$ cat src/rtl/deserializer_pkg.sv
// Shared definitions for the deserializer: FSM state encoding and counter sizing.
package deserializer_pkg;

  typedef logic [0:0] state_t;

  localparam state_t RECV = 1'b0;
  localparam state_t SEND = 1'b1;

  // Word-index counter width; a 2-sample frame still needs one bit.
  function automatic int count_width(input int n);
    return (n > 2) ? $clog2(n) : 1;
  endfunction

endpackage

$ cat src/rtl/deserializer_control.sv
// Frame-assembly FSM: counts accepted words and steers each one to its slot.
module deserializer_control
  import deserializer_pkg::*;
#(
  parameter int N_SAMPLES = 8
) (
  input  logic                                clk,
  input  logic                                reset,
  input  logic                                recv_val,
  input  logic                                send_rdy,
  output logic                                recv_rdy,
  output logic                                send_val,
  output logic [count_width(N_SAMPLES)-1:0]   count,
  output logic [N_SAMPLES-1:0]                wen
);

  localparam int            CW   = count_width(N_SAMPLES);
  localparam logic [CW-1:0] LAST = CW'(N_SAMPLES - 1);

  state_t state;
  logic   recv_fire;
  logic   send_fire;

  assign recv_rdy  = (state == RECV);
  assign send_val  = (state == SEND);
  assign recv_fire = recv_rdy && recv_val;
  assign send_fire = send_val && send_rdy;

  // One-hot slot select, only on an accepted word.
  assign wen = recv_fire ? (N_SAMPLES'(1) << count) : '0;

  always_ff @(posedge clk) begin
    if (reset) begin
      state <= RECV;
      count <= '0;
    end else if (recv_fire) begin
      if (count == LAST) begin
        count <= '0;
        state <= SEND;
      end else begin
        count <= count + CW'(1);
      end
    end else if (send_fire) begin
      state <= RECV;
    end
  end

endmodule

$ cat src/rtl/reg_rst_en.sv
// Resettable, enabled register primitive (synchronous active-high reset).
module reg_rst_en #(
  parameter int WIDTH = 32
) (
  input  logic             clk,
  input  logic             reset,
  input  logic             en,
  input  logic [WIDTH-1:0] d,
  output logic [WIDTH-1:0] q
);

  always_ff @(posedge clk) begin
    if (reset)   q <= '0;
    else if (en) q <= d;
  end

endmodule

$ cat src/rtl/deserializer.sv
// Rebuilds N_SAMPLES serial words into one parallel frame on a val/rdy output.
module deserializer
  import deserializer_pkg::*;
#(
  parameter int BIT_WIDTH = 32,
  parameter int N_SAMPLES = 8
) (
  input  logic                 clk,
  input  logic                 reset,
  input  logic [BIT_WIDTH-1:0] recv_msg,
  input  logic                 recv_val,
  output logic                 recv_rdy,
  output logic [BIT_WIDTH-1:0] send_msg [N_SAMPLES],
  output logic                 send_val,
  input  logic                 send_rdy
);

  logic [count_width(N_SAMPLES)-1:0] count;
  logic [N_SAMPLES-1:0]              wen;

  deserializer_control #(
    .N_SAMPLES (N_SAMPLES)
  ) u_ctrl (
    .clk      (clk),
    .reset    (reset),
    .recv_val (recv_val),
    .send_rdy (send_rdy),
    .recv_rdy (recv_rdy),
    .send_val (send_val),
    .count    (count),
    .wen      (wen)
  );

  for (genvar i = 0; i < N_SAMPLES; i++) begin : g_sample
    reg_rst_en #(
      .WIDTH (BIT_WIDTH)
    ) u_reg (
      .clk   (clk),
      .reset (reset),
      .en    (wen[i]),
      .d     (recv_msg),
      .q     (send_msg[i])
    );
  end

  // The write strobe must always target the slot the counter points at.
  assert property (@(posedge clk) disable iff (reset)
                   (wen == '0) || (wen == (N_SAMPLES'(1) << count)));

endmodule

$ cat config.mk
export PLATFORM = asap7
export DESIGN_NAME = deserializer
export DESIGN_NICKNAME = d
export VERILOG_FILES = /design/src/rtl/deserializer_pkg.sv /design/src/rtl/deserializer_control.sv /design/src/rtl/reg_rst_en.sv /design/src/rtl/deserializer.sv
export SDC_FILE = /design/constraint.sdc
export NUM_CORES = 1
export LEC_CHECK = 0
export ABC_AREA = 0
export BUFFER_PORTS_ARGS = -buffer_cell BUFx2_ASAP7_75t_R
export CAP_MARGIN = 15
export CORE_MARGIN = 1.2
export CORE_UTILIZATION = 35
export CORNER = TC
export CTS_CLUSTER_SIZE = 40
export DETAILED_ROUTE_END_ITERATION = 10
export PLACE_DENSITY = 0.54
export SETUP_SLACK_MARGIN = 15.0
export SLEW_MARGIN = 15
export SYNTH_ARGS = -nofsm -noshare
export SYNTH_HDL_FRONTEND = slang
export SYNTH_SLANG_ARGS = --single-unit
$ cat constraint.sdc
# times in ps, capacitances in fF
create_clock -name clk -period 430 [get_ports clk]
set_clock_uncertainty 10 [all_clocks]
set_input_delay 43 -clock clk [delete_from_list [all_inputs] [get_ports clk]]
set_output_delay 43 -clock clk [all_outputs]
set_load 1 [all_outputs]
==> results by group, run 1 <==
Status
  • Status: completed

Setup path
  • Crit-path max cell delay: 88 ps
  • Worst-path cell chain: BUFx3, BUFx2
  • Setup Crit Path Kind: flop to output pin
  • Slowest cell on the critical path: DFFHQNx1
  • Crit path DAT: 276 ps
  • Critical Path Start Type: flop
  • Required time of the critical path: 377 ps
  • CP endpoint kind: output pin
  • Maximum fanout along the worst path: 32

Yosys
  • Post-Synthesis Cells: 993
  • Unique cell type count in the Yosys netlist: 23
  • Cell Area, Synth: 159 sq um
  • Yosys reg bits: 260
  • Post-synth top area share: 47.5%
  • Area leader, netlist: DFFHQNx1
  • Synthesized Nets: 1029
  • Syn avg cell area: 0.161 sq um
  • Top post-synthesis cells by area: DFFHQNx1, AOI221x1, INVx1
  • Count leader, synth: INVx1
  • Post-synth ARST share: 0%
  • Synth top cells by count: INVx1, DFFHQNx1, AOI221x1
  • Ys flop type: DFFHQNx1
  • Syn. warnings: 1
  • Post-synthesis sequential area ratio: 47.5%

Timing
  • Worst slew margin: 28.7%
  • Final min period: 329 ps
  • Final TNS setup: 0 ps
  • Final slew viol count: 0
  • Final worst-path cycle share: 76.6%
  • Fmax: 3.04 GHz
  • Worst-Margin Slew: 228 ps
  • Hold Vio Cnt, Final: 0
  • Final setup viols: 0
  • RSZ-0062 raised after global routing: false

Final layout
  • Layout cell share with drive strength beyond 1: 31.5%
  • Layout area overhead: 15.9%
  • Non-Filler Instances: 1399
  • Diodes inserted: 0
  • Layout Nets: 1269
  • Finished Core Util: 41.3%

Routing
  • Vias per inst: 7.63
  • Post-Route WL: 4.24 mm
  • Routed M4 length: 358 microns
  • Antenna Violating Nets Remaining: 0
  • DRC: 0
  • Wire length on M2: 1.83 mm
  • Avg WL per Cell: 3.03 microns
  • DR WL M3: 1.85 mm
  • Pre-antenna DRT Iters: 3
  • Routed vias: 10700
  • Initial drt markers: 169

Clock tree
  • Root buffer cell: BUFx8
  • CTS H-tree depth: 1
  • Num Clock Sinks: 260
  • CTS tree: built
  • Total CTS buffers: 16
  • Clk pin slew, worst setup/hold paths: 26 ps
  • Maximum clock insertion buffer count: 3
  • Post_cts resized: 0
  • Clk Latency, worst-skew pair: 84 ps

Global route
  • First-pass GRT wire length: 6.15 mm
  • Vias in the first global route: 9875
  • GR Overflow Total: 0
  • Total track usage: 8.66%
  • Pin count of the biggest net entering global routing: 114

Die
  • Row count: 78
  • Die W: 23.7 microns
  • Num ports: 294
  • Core region area: 448 sq um
  • Starting Density: 35.6%
  • Full die area: 564 sq um
  • Die Y-Extent: 23.7 microns

Placement
  • Dpl cells: 1366
  • Number of buffers added on ports: 293
  • Detailed placement HPWL: 3.00 mm
  • Routability Congestion: 0.541

Job
  • Max-cap viol count: 0

Pwr
  • Pwr Total: 1.48 mW
  • Leak Pwr: 155 nW
  • Pwr/cell area: 8010 nW/um^2
  • VDD IR-drop max: 3.35 mV

Min path
  • Worst min path class: input port to flop
==> power breakdown <==
group	switching [mW]	leakage (nW)	internal [mW]
clock	0.264	10.2	0.307
combinational	0.0891	87.6	0.0496
sequential	0.0175	57.3	0.753
==> critical path, delay by kind of cell, from the launching register on <==
kind | cells | cell delay, ps
buffers and inverters | 2 | 101
flip-flops | 1 | 88
==> layer usage <==
layer | up-vias | track usage (%) | part of all wire [%]
M1 | 3901 | - | -
M2 | 5956 | 21.7 | 43
M3 | 629 | 16.0 | 44
M4 | 192 | 2.60 | 8.4
M5 | 0 | 2.22 | 4.6
M6 | 0 | 0 | 0
M7 | - | 0 | 0
==> through the flow <==
step,hold WS (ps),setup WS [ps],instance area [sq um]
final,3.50,101,185
after floorplan,36.9,204,159
after detailed placement,47.9,124,177
after global routing,2.30,89.5,185
after CTS,2.39,96.8,184
after global placement,47.8,126,177
==> path summary, 6_finish.rpt <==
path,start,slack [ps],cells after the start,to
worst min-delay path,reset,3,3,g_sample[4].u_reg.q[28]
worst max register to register,u_ctrl.count[0],110,4,g_sample[6].u_reg.q[5]
worst min register to register,g_sample[6].u_reg.q[24],48,1,g_sample[6].u_reg.q[24]
worst max-delay path,u_ctrl.send_val,101,2,recv_rdy
==> kinds of logic (layout without fill, tap and decap cells) <==
group,count (synthesis),in the layout,share of synthesized area (%)
buffers and inverters,389,639,14.4
AO/OA/AOI/OAI,260,260,33.1
flip-flops,260,260,47.5
AND/OR/NAND/NOR,83,83,4.80
XOR/XNOR,1,1,0.101
==> layout by cell type, fill, tap and decap left out, types with 3 or more instances in the layout <==
cell      count
BUFx6f        7
INVx1       291
DFFHQNx1    260
BUFx3        12
BUFx8         4
AND2x2       34
BUFx2       297
AOI221x1    257
OR4x2         3
AND3x1       36
BUFx16f      14
==> registers in the layout, indices dropped and copies added (netlist names) <==
name	cells
g_sample.u_reg.q	256
u_ctrl.count	3
u_ctrl.send_val	1
==> layout make-up <==
cell class / count / area [sq um]
fill: 2107 / 263
multi-input combinational: 344 / 60.6
timing repair buffer: 317 / 24.3
tap: 156 / 4.55
inverter: 294 / 12.9
sequential: 260 / 75.8
clock buffer: 23 / 6.17
clock inverter: 5 / 0.496
==> timing repair <==
action / 4_1_cts / 5_1_grt
endpoints found under the hold margin: 1 / 34
setup buffers: 0 / 0
hold buffers: 3 / 1
Note: power is estimated with default switching activity, not from simulation.
==> run 2: changes to the inputs <==
Clock period 430 ps to 305 ps, I/O delays scaled along.
==> results by group, run 2 (synthesized netlist as in run 1, its figures left out) <==
Clock tree
  • Maximum clock insertion buffer count: 3 (unchanged)
  • Total CTS buffers: 16 (unchanged)
  • Clk Latency, worst-skew pair: 84 ps (about the same)
  • CTS H-tree depth: 1 (unchanged)
  • Clk pin slew, worst setup/hold paths: 18 ps (-8 ps)
  • Root buffer cell: BUFx8
  • CTS tree: built
  • Num Clock Sinks: 260 (unchanged)

Timing
  • Final TNS setup: 0 ps (unchanged)
  • Final worst-path cycle share: 91.2%
  • Worst slew margin: 63.4% (+35 points)
  • RSZ-0062 raised after global routing: false
  • Worst-Margin Slew: 117 ps (-111 ps)
  • Hold Vio Cnt, Final: 0 (unchanged)
  • Final min period: 278 ps
  • Final setup viols: 0 (unchanged)
  • Fmax: 3.60 GHz
  • Final slew viol count: 0 (unchanged)
  • Final Worst Setup Slack: 26.9 ps (-73.9 ps)

Routing
  • Vias per inst: 7.54 (-1.2%)
  • Avg WL per Cell: 2.98 microns (-1.7%)
  • Pre-antenna DRT Iters: 3 (unchanged)
  • Post-Route WL: 4.31 mm (+1.5%)
  • Initial drt markers: 215 (+27%)
  • Antenna Violating Nets Remaining: 0 (unchanged)
  • Routed vias: 10900 (+2.0%)
  • DRC: 0 (unchanged)

Die
  • Num ports: 294 (unchanged)
  • Die Y-Extent: 23.7 microns (unchanged)
  • Die W: 23.7 microns (unchanged)
  • Row count: 78 (unchanged)
  • Starting Density: 35.6% (unchanged)
  • Core region area: 448 sq um (unchanged)
  • Full die area: 564 sq um (unchanged)

Setup path
  • Crit-path max cell delay: 79 ps (-9 ps)
  • Worst-path cell chain: INVx1, AND3x1, BUFx6f, AOI221x1
  • CP endpoint kind: flop
  • Worst R2R Setup Slack: 27 ps (-83 ps)
  • Path depth of the worst reg2reg path: 4 (unchanged)
  • Worst R2R Start: u_ctrl.count[0]
  • Maximum fanout along the worst path: 31 (-3.1%)
  • Reg2reg end: g_sample[7].u_reg.q[24]
  • Critical path destination: g_sample[7].u_reg.q[24]
  • Required time of the critical path: 366 ps (-11 ps)
  • CP startpoint: u_ctrl.count[0]
  • Slowest cell on the critical path: DFFHQNx1
  • Critical Path Start Type: flop
  • Setup Crit Path Kind: flop to flop
  • Crit path DAT: 340 ps (+63 ps)

Final layout
  • Most frequent cells in the layout: BUFx2, INVx1, DFFHQNx1, AOI221x1, AND3x1
  • Max reg flops: 256 (unchanged)
  • Largest reg by FF count: g_sample.u_reg.q
  • Diodes inserted: 0 (unchanged)
  • Layout cell share with drive strength beyond 1: 34.0% (+2.5 points)
  • Filler Cells Inserted: 2209 (+4.8%)
  • Most common cell after layout, fill and taps aside: BUFx2
  • Layout Nets: 1319 (+3.9%)
  • Layout area overhead: 18.1%

Global route
  • Vias in the first global route: 10300 (+4.1%)
  • First-pass GRT wire length: 6.31 mm (+2.6%)
  • Pin count of the biggest net entering global routing: 61 (-46%)
  • GR Overflow Total: 0 (unchanged)
  • Total track usage: 8.86% (+0.20 points)

Placement
  • Pre-CTS setup slack: 43.2 ps (-81.1 ps)
  • Number of buffers added on ports: 293 (unchanged)
  • Routability Congestion: 0.553 (+2.4%)
  • Detailed placement HPWL: 3.10 mm (+3.4%)

Pwr
  • VDD IR-drop max: 5.14 mV (+53%)
  • Leak Pwr: 161 nW (+3.9%)
  • Pwr/cell area: 10800 nW/um^2 (+34%)

Status
  • Status: completed

Min path
  • Worst min path class: input port to flop

Job
  • Max-cap viol count: 0 (unchanged)
[run 2: what timing repair did]
action / 4_1_cts / 5_1_grt
gates cloned: 0 / 0
setup endpoints to repair: 1 / 1
setup buffers: 0 / 2
hold buffers: 33 / 1
resized for setup: 1 / 1
hold endpoints to repair: 139 / 2
[run 2: where the power goes]
part / switching, mW / internal (mW) / total, mW
combinational: 0.130 / 0.0783 / 0.208
sequential: 0.0242 / 1.06 / 1.09
clock: 0.348 / 0.382 / 0.730
[run 2: worst min path at each step]
stage                                 start                      end  slack [ps]  cells past startpoint
floorplan                          send_rdy          u_ctrl.send_val          24                      1
global placement    g_sample[3].u_reg.q[29]  g_sample[3].u_reg.q[29]          47                      1
detailed placement                 send_rdy          u_ctrl.send_val          46                      2
CTS                            recv_msg[18]  g_sample[1].u_reg.q[18]         0.4                      4
global route                   recv_msg[19]  g_sample[0].u_reg.q[19]           1                      4
finish                                reset  g_sample[4].u_reg.q[28]         0.9                      3
[run 2: metrics by stage]
stage | instance area (sq um) | utilization, % | power (mW) | hold WS (ps) | instances
after floorplan | 159 | - | 1.26 | 24.4 | 993
after global placement | 180 | 40.1 | 1.32 | 47.4 | 1385
after detailed placement | 180 | 40.1 | 1.32 | 45.9 | 1385
after CTS | 188 | 41.9 | 2.04 | 0.388 | 1441
after global routing | 188 | 42.0 | 2.08 | 1.06 | 1444
final | 188 | 42.0 | 2.03 | 0.867 | 1444
[run 2: layer usage]
metal	up-vias	share of wire, %	wire length [microns]	GRT usage (%)
M1	3996	-	-	-
M2	6114	44	1880	21.8
M7	-	0	0	0
M3	587	44	1900	16.9
M4	195	7.7	333	2.55
M5	0	4.4	190	2.10
M6	0	0	0	0
[run 2: cell type report]
class                           instances  area (sq um)  area share [%]
Multi-Input combinational cell        344          60.6            32.2
Clock buffer                           22          5.60            2.97
Inverter                              294          12.9            6.87
Timing Repair Buffer                  367          28.7            15.2
Sequential cell                       260          75.8            40.3
Tap cell                              156          4.55            2.42
Clock inverter                          1        0.0729          0.0387
[run 2: critical path: cells and delay by family, from the launching register on]
family	cells	cell delay, ps
AOI/OAI and AO/OA	1	40
buffers and inverters	2	63
and+or+nand+nor	1	40
DFF	1	79
==> run 3: changes to the inputs <==
==> constraint.sdc (replaced) <==
# times in ps, capacitances in fF
create_clock -name clk -period 305 [get_ports clk]
set_clock_uncertainty 10 [all_clocks]
set_input_delay 15.25 -clock clk [delete_from_list [all_inputs] [get_ports clk]]
set_output_delay 15.25 -clock clk [all_outputs]
set_load 1 [all_outputs]
==> results by group, run 3 (synthesized netlist as in run 1, its figures left out) <==
Routing
  • Post-Route WL: 4.40 mm (+2.3%)
  • Avg WL per Cell: 2.96 microns (-0.75%)
  • Vias per inst: 7.43 (-1.4%)
  • Antenna Violating Nets Remaining: 0 (unchanged)
  • Initial drt markers: 169 (-21%)
  • Routed vias: 11100 (+1.6%)
  • Pre-antenna DRT Iters: 4 (+1)
  • DRC: 0 (unchanged)

Pwr
  • VDD IR-drop max: 4.76 mV (-7.5%)
  • Pwr/cell area: 11100 nW/um^2 (+3.6%)
  • Pwr Total: 2.15 mW (+6.0%)
  • Leak Pwr: 166 nW (+2.8%)

Min path
  • Worst min path class: input port to flop
  • Worst Hold Launch: recv_msg[22]
  • Hold depth: 5 (+2)

Final layout
  • Max reg flops: 256 (unchanged)
  • Layout area overhead: 20.9%
  • Largest reg by FF count: g_sample.u_reg.q
  • Most frequent cells in the layout: BUFx2, INVx1, DFFHQNx1, AOI221x1, AND3x1
  • Final instance area: 193 sq um (+2.4%)
  • Most common cell after layout, fill and taps aside: BUFx2
  • Diodes inserted: 0 (unchanged)
  • Layout cell share with drive strength beyond 1: 36.2% (+2.2 points)
  • Layout Nets: 1358 (+3.0%)

Setup path
  • Maximum fanout along the worst path: 34 (+9.7%)
  • CP endpoint kind: flop
  • Critical Path Start Type: flop
  • CP startpoint: u_ctrl.count[0]
  • Required time of the critical path: 358 ps (-9 ps)
  • Path depth of the worst reg2reg path: 5 (+1)
  • Crit path DAT: 325 ps (-14 ps)
  • Setup Crit Path Kind: flop to flop
  • Worst R2R Start: u_ctrl.count[0]

Clock tree
  • Root buffer cell: BUFx8
  • Post-CTS Setup Inserts: 0 (unchanged)
  • CTS tree: built
  • Num Clock Sinks: 260 (unchanged)
  • Total CTS buffers: 16 (unchanged)
  • CTS H-tree depth: 1 (unchanged)
  • Maximum clock insertion buffer count: 3 (unchanged)
  • Clk pin slew, worst setup/hold paths: 16 ps (-2 ps)
  • Clk Latency, worst-skew pair: 84 ps (about the same)

Status
  • Status: completed

Die
  • Core region area: 448 sq um (unchanged)
  • Starting Density: 35.6% (unchanged)
  • Num ports: 294 (unchanged)
  • Die W: 23.7 microns (unchanged)
  • Full die area: 564 sq um (unchanged)
  • Die Y-Extent: 23.7 microns (unchanged)
  • Row count: 78 (unchanged)

Timing
  • Final min period: 273 ps (-5.52 ps)
  • Final setup viols: 0 (unchanged)
  • RSZ-0062 raised after global routing: false
  • Worst-Margin Slew: 273 ps (+156 ps)
  • Worst slew margin: 14.7% (-49 points)
  • Hold Vio Cnt, Final: 0 (unchanged)
  • Final slew viol count: 0 (unchanged)
  • Final TNS setup: 0 ps (unchanged)
  • Final worst-path cycle share: 89.4% (-1.8 points)
  • Final Worst Setup Slack: 32.4 ps (+5.52 ps)
  • Fmax: 3.67 GHz (+2.0%)

Placement
  • Placed inst area: 180 sq um (unchanged)
  • Routability Congestion: 0.541 (-2.3%)
  • Detailed placement HPWL: 3.14 mm (+1.1%)
  • Number of buffers added on ports: 293 (unchanged)
  • Pre-CTS setup slack: 49.8 ps (+6.59 ps)

Global route
  • GR Overflow Total: 0 (unchanged)
  • Vias in the first global route: 10300 (+0.36%)
  • Total track usage: 9.05% (+0.19 points)
  • Pin count of the biggest net entering global routing: 81 (+33%)
  • First-pass GRT wire length: 6.43 mm (+1.9%)

Job
  • Max-cap viol count: 0 (unchanged)
## run 3: per-stage QoR
stage	hold WS, ps	instances	utilization [%]
4_1_cts	0.0444	1488	43.0
3_3_place_gp	29.1	1387	40.1
3_5_place_dp	29.4	1387	40.1
5_1_grt	1.60	1488	43.0
6_report	2.54	1488	43.0
2_1_floorplan	9.11	993	-
## run 3: metal layers
metal | routed length, microns | GRT usage (%) | vias to the layer above | part of all wire (%)
M1 | - | - | 4079 | -
M2 | 1910 | 22.7 | 6165 | 43
M3 | 1950 | 17.0 | 622 | 44
M4 | 335 | 2.53 | 196 | 7.6
M5 | 203 | 2.24 | 0 | 4.6
M6 | 0 | 0 | 0 | 0
M7 | 0 | 0 | - | 0
## run 3: path summary, 6_finish.rpt
kind / endpoint / slack, ps
worst min register to register: g_sample[7].u_reg.q[27] / 48
worst max register to register: g_sample[7].u_reg.q[11] / 32
worst max-delay path: g_sample[7].u_reg.q[11] / 32
worst min-delay path: g_sample[1].u_reg.q[22] / 3
## run 3: area by class of cell
type | count | area (sq um)
repair buffers | 406 | 31.3
clock inverters | 5 | 0.904
flip-flops and latches | 260 | 75.8
multi-input cells | 344 | 60.7
inverters | 294 | 12.9
fillers | 2160 | 255
clock buffers | 23 | 6.58
well taps | 156 | 4.55
## run 3: report_power, final
group	leakage [nW]	internal [mW]	total [mW]	switching [mW]
clock network	10.9	0.468	0.844	0.376
registers	57.4	1.06	1.09	0.0244
logic	97.3	0.0851	0.218	0.133
total	166	1.61	2.15	0.533
## run 3: what timing repair did
item | in CTS | in global routing
hold endpoints to repair | 260 | 0
setup endpoints to repair | 0 | 3
resized for setup | 0 | 2
hold buffers | 73 | 0
## run 3: worst max-delay path: stages, from the launching register on
cell      delay, ps
DFFHQNx1         57
BUFx3            30
OR2x6            30
OR3x1            32
BUFx6f           26
AOI221x1         28
